--- config.mk ---
export PLATFORM = ihp-sg13g2
export DESIGN_NAME = pll_phase_ctrl
export DESIGN_NICKNAME = d
export VERILOG_FILES = /design/src/rtl/pll_phase_ctrl.sv
export SDC_FILE = /design/constraint.sdc
export NUM_CORES = 1
export LEC_CHECK = 0
export BUFFER_PORTS_ARGS = -buffer_cell sg13g2_buf_2
export CAP_MARGIN = 20
export CORE_ASPECT_RATIO = 1.2
export CORE_MARGIN = 22
export CORE_UTILIZATION = 54
export DETAILED_ROUTE_END_ITERATION = 12
export HOLD_SLACK_MARGIN = 0.08
export PLACE_DENSITY = 0.83
export SYNTH_ARGS = -nofsm -noshare
export SYNTH_HDL_FRONTEND = slang
export SYNTH_SLANG_ARGS = --single-unit
--- constraint.sdc ---
create_clock -name clk -period 2.07 [get_ports clk]
set_clock_uncertainty 0.15 [all_clocks]
set_input_delay 0 -clock clk [delete_from_list [all_inputs] [get_ports clk]]
set_output_delay 0 -clock clk [all_outputs]
set_load 0.1 [all_outputs]
--- src/rtl/pll_phase_ctrl.sv ---
// Dynamic phase-shift sequencer for the EHXPLLL phase-adjust port: turns fabric step
// requests into timed PHASESTEP pulses and tracks per-output phase offsets.
module pll_phase_ctrl #(
  parameter int SETUP_CYCLES = 4,
  parameter int PULSE_CYCLES = 4,
  parameter int HOLD_CYCLES  = 8,
  parameter int LOCK_CYCLES  = 16,
  parameter int STEP_WRAP    = 40
) (
  input  logic        clk,
  input  logic        rst,
  input  logic        locked,
  input  logic        req_valid,
  output logic        req_ready,
  input  logic [1:0]  req_sel,
  input  logic        req_dir,
  input  logic [5:0]  req_count,
  output logic        done,
  output logic        err,
  output logic        lock_ok,
  output logic [23:0] pos,
  output logic [1:0]  phasesel,
  output logic        phasedir,
  output logic        phasestep,
  output logic        phaseloadreg
);

  localparam int MAX_SP = (SETUP_CYCLES > PULSE_CYCLES) ? SETUP_CYCLES : PULSE_CYCLES;
  localparam int MAX_C  = (MAX_SP > HOLD_CYCLES) ? MAX_SP : HOLD_CYCLES;
  localparam int CNT_W  = $clog2(MAX_C + 1);
  localparam int LCK_W  = $clog2(LOCK_CYCLES + 1);

  localparam logic [CNT_W-1:0] SETUP_LAST = CNT_W'(SETUP_CYCLES - 1);
  localparam logic [CNT_W-1:0] PULSE_LAST = CNT_W'(PULSE_CYCLES - 1);
  localparam logic [CNT_W-1:0] HOLD_LAST  = CNT_W'(HOLD_CYCLES - 1);
  localparam logic [LCK_W-1:0] LOCK_LAST  = LCK_W'(LOCK_CYCLES - 1);
  localparam logic [5:0]       WRAP_MAX   = 6'(STEP_WRAP - 1);

  typedef enum logic [2:0] {
    ST_WAIT_LOCK = 3'd0,
    ST_IDLE      = 3'd1,
    ST_SETUP     = 3'd2,
    ST_PULSE     = 3'd3,
    ST_HOLD      = 3'd4
  } state_t;

  state_t           r_state;
  state_t           w_state_next;
  logic             r_sync1;
  logic             r_sync2;
  logic [LCK_W-1:0] r_lock_cnt;
  logic [LCK_W-1:0] w_lock_cnt_next;
  logic [CNT_W-1:0] r_cnt;
  logic [CNT_W-1:0] w_cnt_next;
  logic [5:0]       r_remaining;
  logic [3:0][5:0]  r_pos;
  logic [1:0]       r_phasesel;
  logic             r_phasedir;
  logic             r_phasestep;
  logic             r_req_ready;
  logic             r_lock_ok;
  logic             r_done;
  logic             r_err;
  logic             w_done_next;
  logic             w_err_next;
  logic             w_accept;
  logic             w_commit;

  // Delay moves forward, advance moves back; both wrap modulo STEP_WRAP.
  function automatic logic [5:0] pos_step(input logic [5:0] p, input logic dir);
    logic [5:0] r;
    if (dir == 1'b0) begin
      r = (p == WRAP_MAX) ? 6'd0 : p + 6'd1;
    end else begin
      r = (p == 6'd0) ? WRAP_MAX : p - 6'd1;
    end
    return r;
  endfunction

  // FSM state register
  always_ff @(posedge clk) begin
    if (rst) begin
      r_state <= ST_WAIT_LOCK;
    end else begin
      r_state <= w_state_next;
    end
  end

  // Next-state and one-cycle event decode; lock loss in flight beats every other exit.
  always_comb begin
    w_state_next    = r_state;
    w_cnt_next      = r_cnt + CNT_W'(1);
    w_lock_cnt_next = {LCK_W{1'b0}};
    w_done_next     = 1'b0;
    w_err_next      = 1'b0;
    w_accept        = 1'b0;
    w_commit        = 1'b0;
    case (r_state)
      ST_WAIT_LOCK: begin
        w_cnt_next = {CNT_W{1'b0}};
        if (r_sync2) begin
          if (r_lock_cnt == LOCK_LAST) begin
            w_state_next = ST_IDLE;
          end else begin
            w_lock_cnt_next = r_lock_cnt + LCK_W'(1);
          end
        end else begin
          w_lock_cnt_next = {LCK_W{1'b0}};
        end
      end
      ST_IDLE: begin
        w_cnt_next = {CNT_W{1'b0}};
        if (!r_sync2) begin
          w_state_next = ST_WAIT_LOCK;
        end else if (req_valid) begin
          w_accept = 1'b1;
          if (req_count == 6'd0) begin
            w_done_next = 1'b1;
          end else begin
            w_state_next = ST_SETUP;
          end
        end else begin
          w_state_next = ST_IDLE;
        end
      end
      ST_SETUP: begin
        if (!r_sync2) begin
          w_state_next = ST_WAIT_LOCK;
          w_err_next   = 1'b1;
          w_cnt_next   = {CNT_W{1'b0}};
        end else if (r_cnt == SETUP_LAST) begin
          w_state_next = ST_PULSE;
          w_cnt_next   = {CNT_W{1'b0}};
        end else begin
          w_state_next = ST_SETUP;
        end
      end
      ST_PULSE: begin
        if (!r_sync2) begin
          w_state_next = ST_WAIT_LOCK;
          w_err_next   = 1'b1;
          w_cnt_next   = {CNT_W{1'b0}};
        end else if (r_cnt == PULSE_LAST) begin
          w_state_next = ST_HOLD;
          w_cnt_next   = {CNT_W{1'b0}};
          w_commit     = 1'b1;
        end else begin
          w_state_next = ST_PULSE;
        end
      end
      ST_HOLD: begin
        if (!r_sync2) begin
          w_state_next = ST_WAIT_LOCK;
          w_err_next   = 1'b1;
          w_cnt_next   = {CNT_W{1'b0}};
        end else if (r_cnt == HOLD_LAST) begin
          w_cnt_next = {CNT_W{1'b0}};
          if (r_remaining != 6'd0) begin
            w_state_next = ST_SETUP;
          end else begin
            w_state_next = ST_IDLE;
            w_done_next  = 1'b1;
          end
        end else begin
          w_state_next = ST_HOLD;
        end
      end
      default: begin
        w_state_next = ST_WAIT_LOCK;
        w_cnt_next   = {CNT_W{1'b0}};
      end
    endcase
  end

  // Lock synchronizer, counters, position bookkeeping and registered PLL/handshake outputs.
  always_ff @(posedge clk) begin
    if (rst) begin
      r_sync1     <= 1'b0;
      r_sync2     <= 1'b0;
      r_lock_cnt  <= {LCK_W{1'b0}};
      r_cnt       <= {CNT_W{1'b0}};
      r_remaining <= 6'd0;
      r_pos       <= {4{6'd0}};
      r_phasesel  <= 2'b00;
      r_phasedir  <= 1'b1;
      r_phasestep <= 1'b1;
      r_req_ready <= 1'b0;
      r_lock_ok   <= 1'b0;
      r_done      <= 1'b0;
      r_err       <= 1'b0;
    end else begin
      r_sync1     <= locked;
      r_sync2     <= r_sync1;
      r_lock_cnt  <= w_lock_cnt_next;
      r_cnt       <= w_cnt_next;
      r_phasestep <= (w_state_next != ST_PULSE);
      r_req_ready <= (w_state_next == ST_IDLE);
      r_lock_ok   <= (w_state_next != ST_WAIT_LOCK);
      r_done      <= w_done_next;
      r_err       <= w_err_next;
      if (w_accept && (req_count != 6'd0)) begin
        r_remaining <= req_count;
        r_phasesel  <= req_sel;
        r_phasedir  <= req_dir;
      end else if (w_commit) begin
        r_remaining         <= r_remaining - 6'd1;
        r_pos[r_phasesel]   <= pos_step(r_pos[r_phasesel], r_phasedir);
      end else begin
        r_remaining <= r_remaining;
      end
    end
  end

  assign req_ready    = r_req_ready;
  assign done         = r_done;
  assign err          = r_err;
  assign lock_ok      = r_lock_ok;
  assign pos          = r_pos;
  assign phasesel     = r_phasesel;
  assign phasedir     = r_phasedir;
  assign phasestep    = r_phasestep;
  assign phaseloadreg = 1'b1;

endmodule
==> results of run 1 <==
state kept, by name, summed over array words and instances (netlist names), 2 cells and up:
register / flops
r_cnt: 4
r_remaining: 6
r_lock_cnt: 5
pos: 24
r_state: 3
phasesel: 2
cell usage in the layout, fill, tap and decap left out, types with 9 or more instances in the layout:
master and count:
tiehi 53, dfrbpq_1 52, buf_2 45, nor2_1 36, nand2_1 26, dlygate4sd3_1 24, a21oi_1 22, o21ai_1 20
inv_1 16, nor3_1 15, nand3_1 15, buf_1 14, nor2b_1 13, mux2_1 9, buf_4 9
layer usage:
layer,up-vias,track usage,routed length (um)
Metal5,-,0,9
Metal4,2,0,310
Metal3,76,0.09767,4032
Metal2,1108,0.2108,5785
Metal1,1267,-,-
power groups by stage:
stage,Combinational [uW],Clock (uW),Sequential (uW)
final,55.7,385,1350
after global routing,61.6,436,1350
after CTS,52.2,393,1350
after detailed placement,36.0,0,1370
after global placement,35.5,0,1370
after floorplan,23.9,0,1370
metrics by stage:
stage          cells  cell area (um2)  setup WS, ns  total power [uW]
4_1_cts          421             6260       0.05197              1796
3_3_place_gp     384             5715        0.3824              1406
2_1_floorplan    341             5400        0.1402              1394
6_report         423             6274        0.1187              1792
3_5_place_dp     384             5715        0.2888              1407
5_1_grt          423             6274       0.01550              1845
logic make-up after synthesis:
| group | Yosys count | share of synthesized area |
|---|---|---|
| compound gates | 49 | 0.09356 |
| xor+xnor | 9 | 0.02601 |
| buf+inv | 26 | 0.04877 |
| flops | 52 | 0.5072 |
| mux | 15 | 0.07804 |
| other cells | 1 | 0.001445 |
| simple gates | 137 | 0.2449 |
area by class of cell:
type | instances | area, um2
timing repair buffer | 83 | 901.8
tie | 53 | 384.7
clock inverter | 4 | 21.77
inverter | 12 | 65.32
sequential | 52 | 2547
fill | 436 | 2691
multi-input combinational | 210 | 2223
clock buffer | 9 | 130.6
timing repair:
action	in CTS	in global routing
hold endpoints to repair	30	0
hold buffers	24	0
setup buffers	0	2
setup endpoints to repair	0	1
critical path: stages, from the launching register on:
cell	delay (ns)
dfrbpq_1	0.24
nand3b_1	0.21
or4_1	0.30
nor4_1	0.22
xor2_1	0.17
nor2_1	0.05
nor3_1	0.09
dlygate4sd3_1	0.40
worst min-delay path by stage:
| stage | depth (start not counted) | to |
|---|---|---|
| CTS | 2 | r_lock_cnt[4]$_SDFF_PP0_ |
| floorplan | 1 | r_sync1$_SDFF_PP0_ |
| detailed placement | 2 | r_sync1$_SDFF_PP0_ |
| finish | 2 | r_lock_cnt[4]$_SDFF_PP0_ |
| global route | 2 | r_lock_cnt[4]$_SDFF_PP0_ |
| global placement | 2 | r_sync1$_SDFF_PP0_ |
==> impl_metrics.ini, run 1 <==
[drt]
drt-wirelength-per-cell_um = 23.97
vias = 2453
drc_errors = 0
ant_nets = 0
wl_mm = 10.14
via_per_inst = 5.799
drtPass1Iterations = 4
drt_iter0_drc = 144

[sta]
slew_violations = 0
fin_tns_setup_ns = 0
hold_violations = 0
rsz0062_at_grt = no
timing.hold.ws_ns = 0.1291
fmaxAchievable_ghz = 0.5125
finalCritPeriodShare = 0.9427
finalCriticalPeriod_ns = 1.951
worstMarginPinSlew_ns = 0.3501
drv_fanout = 0
finalSetupViolations = 0
max-slew-margin-rel = 0.8604

[synthesis]
ys.flop_type = dfrbpq_1
synth_most_common_cell = dfrbpq_1
avgSynthCellArea_um2 = 17.38
synth.largest_area_cell = dfrbpq_1
synth.area.top_cells = dfrbpq_1 (51%), nor2_1 (5.2%), mux4_1 (4.6%)
synth-seq-cells = 52
synthTopCellsByCount = dfrbpq_1 (52), nor2_1 (36), nand2_1 (26)
yosys_warnings = 1
netlist_instances = 289
ys_types = 33
synth_area_um2 = 5022
ys_seq_area_frac = 0.5072
synth_top_area_frac = 0.5072

[critical_path]
regToRegSetupSlack_ns = 0.12
worstSetupEndpoint = r_remaining[3]$_SDFFE_PP0P_
worstPathMaxFanout = 7
r2r_end = r_remaining[3]$_SDFFE_PP0P_
rr_worst_depth = 7
critPathLaunchType = flop
rr_startpoint = r_state[2]$_SDFF_PP0_
end_kind = flop
startpoint = r_state[2]$_SDFF_PP0_
cp.required_ns = 2.04
crit_type = reg -> reg
worst_ep_arrival_time_ns = 1.92

[global_route]
grt_overflow = 0
grt_max_degree = 9
antenna_found_initial = 0
track_usage = 0.07312
grt_pass1_wl_mm = 15.89
grt_pass1_vias = 2430

[place]
gp_congestion = 0.5235
io_buffers = 44
place_hpwl_mm = 7.550

[cts]
clock_tree.buffer_depth = 2
clock-root-buffer = buf_4
htree_levels = 3
clk_pin_slew_ns = 0.05
numCtsBuffers = 9
clock-sinks = 52
postCtsResizedCells = 0
clock_latency_ns = 0.24
cts_tree = built

[power]
peakVddDrop_mv = 1.719
power.share.clock = 0.215
netSwitchingPower_uw = 252.9
sw_frac_of_total = 0.1411
p_comb_frac = 0.031
seqPwrFrac = 0.754
power_density_nw_per_um2 = 285.6
p_leak_uw = 0.1982
intPower_uw = 1539

[floorplanning]
start_util = 0.5602
die-area_um2 = 19760
die_h_um = 149.6
core_region_area_um2 = 8965
io_pins = 46
num_rows = 27
taps = 0
fp.dieW_um = 132.0

[hold_path]
hp-start = r_lock_cnt[4]$_SDFF_PP0_
hp-class = reg -> reg

[final_layout]
syn_to_final_growth_pct = 24.93
final_core_util = 0.6999
n_antenna_cell = 0
fin_nets = 434
drive_gt1_frac = 0.1348

[run]
cap_violations = 0

[status]
status = complete, no violations
Note: power is estimated with default switching activity, not from simulation.
==> run 2: changes to the inputs <==
CTS_BUF_LIST = sg13g2_buf_8 sg13g2_buf_16   (was default)
CTS_CLUSTER_SIZE = 6   (was default)
==> run 2 against run 1 <==
  * Sequential power barely moved
  * Critical path type unchanged
  * Wire length fell by 3.7%
  * Combinational power fell by 5.0%
  * Via count fell by 2.2%
  * Die area did not move
==> impl_metrics.ini, run 2 (synthesis results as in run 1) <==
[final_layout]
largest_reg_flops = 24
fin_nets = 423
final_cells = 412
drive_gt1_frac = 0.1383
n_antenna_cell = 0
final_cell_mix = tiehi (53), dfrbpq_1 (52), buf_2 (45), nor2_1 (36), nand2_1 (26)
syn_to_final_growth_pct = 23.34
final_design_area_no_fill_um2 = 6194
final_core_util = 0.6910
final_common_cell = tiehi
nFillCells = 439

[critical_path]
critPathLaunchType = flop
worstPathCellList = buf_1, mux4_1, nor2b_1, nor2_1, o21ai_1, a21oi_1, mux2_1
crit_type = reg -> reg
slowest_delay_ns = 0.38
end_kind = flop
worstPathMaxFanout = 8
cp_slowest_cell = dfrbpq_1
cp.required_ns = 1.98
worst_ep_arrival_time_ns = 1.71

[drt]
drc_errors = 0
vias = 2399
metal2_length_mm = 5.500
metal4_length_um = 271
wl_mm = 9.761
highest_layer = Metal5
via_per_inst = 5.823
drt_iter0_drc = 125
wl_metal3_mm = 3.980
ant_nets = 0
drt-wirelength-per-cell_um = 23.69
drtPass1Iterations = 4

[global_route]
antenna_found_initial = 0
grt_pass1_wl_mm = 15.44
grt_max_degree = 9
track_usage = 0.07090
grt_overflow = 0
grt_pass1_vias = 2379

[sta]
hold_violations = 0
fmaxAchievable_ghz = 0.5553
slew_violations = 0
finalSetupViolations = 0
max-slew-margin-rel = 0.8618
finalCriticalPeriod_ns = 1.801
rsz0062_at_grt = no
worstMarginPinSlew_ns = 0.3464
fin_tns_setup_ns = 0
finalCritPeriodShare = 0.8699
drv_fanout = 0

[cts]
clock_latency_ns = 0.18
cts_tree = built
numCtsBuffers = 9
htree_levels = 3
clock_tree.buffer_depth = 2
postCtsSetupBuffers = 0
clock-root-buffer = buf_8
clk_pin_slew_ns = 0.03
clock-sinks = 52

[floorplanning]
start_util = 0.5602
fp.dieW_um = 132.0
core_region_area_um2 = 8965
taps = 0
die_h_um = 149.6
io_pins = 46
num_rows = 27
die-area_um2 = 19760

[place]
io_buffers = 44
place_hpwl_mm = 7.550
post_dp_cell_area_um2 = 5715
dp.cells = 384
gp_congestion = 0.5235

[status]
status = complete, no violations

[power]
power_density_nw_per_um2 = 320.4
p_leak_uw = 0.2050
peakVddDrop_mv = 2.439

[hold_path]
hp-class = reg -> reg

[run]
cap_violations = 0
run 2: changes by cell type in the layout (fill, tap and decap cells not counted):
| cell | delta |
|---|---|
| buf_4 | -9 |
| buf_8 | +9 |
| dlygate4sd3_1 | -9 |
| buf_1 | -2 |
run 2: per-stage QoR:
stage          hold WS [ns]  worst slack (ns)  total power, uW
2_1_floorplan      -0.05987            0.1402             1394
3_3_place_gp       0.004164            0.3824             1406
3_5_place_dp        0.01420            0.2888             1407
4_1_cts              0.1244            0.2904             1990
5_1_grt              0.1408            0.1734             2036
6_report             0.1255            0.2693             1985
run 2: final cells by class:
type                       instances  area [um2]  share of cell area
multi-input combinational        210        2223              0.3588
sequential                        52        2547              0.4112
clock inverter                     4       21.77            0.003515
timing repair buffer              72       740.3              0.1195
inverter                          12       65.32             0.01054
tie                               53       384.7             0.06210
clock buffer                       9       212.3             0.03427
run 2: worst paths after layout:
path | slack [ns] | from | depth (start not counted) | end
worst max-delay path | 0.27 | phasesel[1]$_SDFFE_PP0P_ | 7 | pos[3]$_SDFFE_PP0P_
worst min-delay path | 0.13 | r_lock_cnt[4]$_SDFF_PP0_ | 2 | r_lock_cnt[4]$_SDFF_PP0_
worst max register to register | 0.27 | phasesel[1]$_SDFFE_PP0P_ | 7 | pos[3]$_SDFFE_PP0P_
worst min register to register | 0.13 | r_lock_cnt[4]$_SDFF_PP0_ | 2 | r_lock_cnt[4]$_SDFF_PP0_
run 2: per-layer routing:
layer | GRT usage | up-vias
Metal1 | - | 1249
Metal2 | 0.2001 | 1072
Metal3 | 0.09784 | 76
Metal4 | 0 | 2
Metal5 | 0 | -
run 2: timing repair:
| item | 4_1_cts | 5_1_grt |
|---|---|---|
| endpoints found under the setup margin | 0 | 0 |
| hold endpoints to repair | 21 | 0 |
| hold buffers | 15 | 0 |
| resized for setup | 0 | 0 |
run 2: power by group:
group	internal [uW]	switching (uW)
sequential	1360	1.37
combinational	21.2	31.7
clock	326	249
run 2: worst max-delay path, delay by kind of cell, from the launching register on:
kind	cells	cell delay [ns]
flops	1	0.38
buf+inv	1	0.21
mux	2	0.49
simple gates	2	0.21
compound gates	2	0.24
==> run 3: changes to the inputs <==
CORE_MARGIN = 25   (was 22)
CTS_BUF_LIST = sg13g2_buf_16   (was sg13g2_buf_8 sg13g2_buf_16)
CTS_CLUSTER_DIAMETER = 60   (was default)
==> run 3 against run 2 <==
  * Final area rose by 4.2%
  * Cell count rose by 1.5%
  * First-iteration DRC count rose by 130%
  * Setup slack got worse by 0.14 ns
  * Flip-flop and latch count did not move
  * Critical endpoint is now phasesel[1]$_SDFFE_PP0P_
  * Largest cell class unchanged
  * Largest power group unchanged
  * Highest routed layer unchanged
==> impl_metrics.ini, run 3 (synthesis results as in run 1) <==
[power]
sw_frac_of_total = 0.1357
peakVddDrop_mv = 5.574
p_comb_frac = 0.023
power.share.clock = 0.395
power_density_nw_per_um2 = 361.7
p_leak_uw = 0.1980
seqPwrFrac = 0.583
netSwitchingPower_uw = 316.7
finalPower_uw = 2334
intPower_uw = 2017

[drt]
wl_mm = 10.24
via_per_inst = 5.888
ant_nets = 0
metal2_length_mm = 5.555
wl_metal3_mm = 4.057
drt_iter0_drc = 289
vias = 2461
metal4_length_um = 614
drtPass1Iterations = 4
drc_errors = 0
drt-wirelength-per-cell_um = 24.49
highest_layer = Metal5

[final_layout]
fin_nets = 429
drive_gt1_frac = 0.1388
largest_reg_flops = 24
final_design_area_no_fill_um2 = 6454
final_common_cell = tiehi
syn_to_final_growth_pct = 28.50
final_cell_mix = tiehi (53), dfrbpq_1 (52), buf_2 (46), nor2_1 (36), nand2_1 (26)
n_antenna_cell = 0

[critical_path]
critPathLaunchType = input pin
slowest_delay_ns = 0.39
cp_slowest_cell = dlygate4sd3_1
worstPathMaxFanout = 6
crit_family = buffers and inverters
critPathMostFrequentCell = dlygate4sd3_1
path_buf_inv = 4
cp.required_ns = 1.96
worstPathCellList = dlygate4sd3_1, buf_2, nor4_1, nand2_1, and3_1, nand2_1, dlygate4sd3_1, a21oi_1, dlygate4sd3_1
end_kind = flop
worst_ep_arrival_time_ns = 1.83
crit_type = in -> reg

[floorplanning]
start_util = 0.5633
die_h_um = 155.6
num_rows = 27
io_pins = 46
core_region_area_um2 = 8916
die-area_um2 = 21480
taps = 0
fp.dieW_um = 138.0

[sta]
drv_fanout = 0
hold_violations = 0
finalSetupViolations = 0
finalCritPeriodShare = 0.9366
slew_violations = 0
fin_tns_setup_ns = 0
timing.hold.ws_ns = 0.1264
worstMarginPinSlew_ns = 0.3701
fmaxAchievable_ghz = 0.5158
finalCriticalPeriod_ns = 1.939
rsz0062_at_grt = yes
max-slew-margin-rel = 0.8524

[cts]
clock-sinks = 52
clk_pin_slew_ns = 0.02
clock_tree.buffer_depth = 2
postCtsResizedCells = 0
clock_latency_ns = 0.16
numCtsBuffers = 9
cts_tree = built
clock-root-buffer = buf_16
htree_levels = 3

[global_route]
grt_overflow = 0
antenna_found_initial = 0
grt_max_degree = 9
grt_pass1_wl_mm = 16.01
track_usage = 0.06675
grt_pass1_vias = 2378

[place]
place_hpwl_mm = 7.686
io_buffers = 44
gp_congestion = 0.5301
post_dp_cell_area_um2 = 5723

[status]
status = complete, no violations

[run]
cap_violations = 0

[hold_path]
hp-class = reg -> reg
==> run 3: metal layers <==
metal	GRT usage	up-vias
Metal1	-	1262
Metal2	0.1886	1097
Metal3	0.09013	100
Metal4	0.0008532	2
Metal5	0	-
==> run 3: worst paths after layout <==
| check | start | to | slack (ns) | cells past startpoint |
|---|---|---|---|---|
| worst max register to register | r_cnt[3]$_SDFF_PP0_ | r_remaining[3]$_SDFFE_PP0P_ | 0.15 | 7 |
| worst min-delay path | r_sync1$_SDFF_PP0_ | r_sync2$_SDFF_PP0_ | 0.13 | 1 |
| worst min register to register | r_sync1$_SDFF_PP0_ | r_sync2$_SDFF_PP0_ | 0.13 | 1 |
| worst max-delay path | req_count[2] | phasesel[1]$_SDFFE_PP0P_ | 0.13 | 9 |
==> run 3: worst reg2reg max path: cells and delay by family (launching register included) <==
kind          cells  stage delay [ns]
xor+xnor          1             0.17
simple gates      5             0.87
buf+inv           1             0.38
flops             1             0.21
==> run 3: repair_timing <==
action	4_1_cts	5_1_grt
hold buffers	17	0
setup buffers	0	3
endpoints found under the setup margin	0	2
endpoints found under the hold margin	21	0
==> run 3: final cells by class <==
| type | count | area [um2] |
|---|---|---|
| multi-input combinational | 210 | 2223 |
| tie | 53 | 384.7 |
| inverter | 12 | 65.32 |
| timing repair buffer | 78 | 803.8 |
| clock inverter | 4 | 21.77 |
| clock buffer | 9 | 408.2 |
| fill | 403 | 2462 |
| sequential | 52 | 2547 |
==> run 3: power groups by stage <==
stage          clock network (uW)  registers, uW  logic [uW]
2_1_floorplan                   0           1370        23.9
3_3_place_gp                    0           1370        35.5
3_5_place_dp                    0           1370        35.9
4_1_cts                       937           1360        50.3
5_1_grt                       973           1360        58.7
6_report                      921           1360        52.7
==> run 3: through the flow <==
| step | util | worst slack, ns | instances |
|---|---|---|---|
| floorplan | - | 0.1402 | 341 |
| detailed placement | 0.6418 | 0.2487 | 385 |
| finish | 0.7239 | 0.1312 | 418 |
| global route | 0.7239 | -0.01003 | 418 |
| global placement | 0.6418 | 0.3878 | 385 |
| CTS | 0.7212 | 0.1320 | 415 |
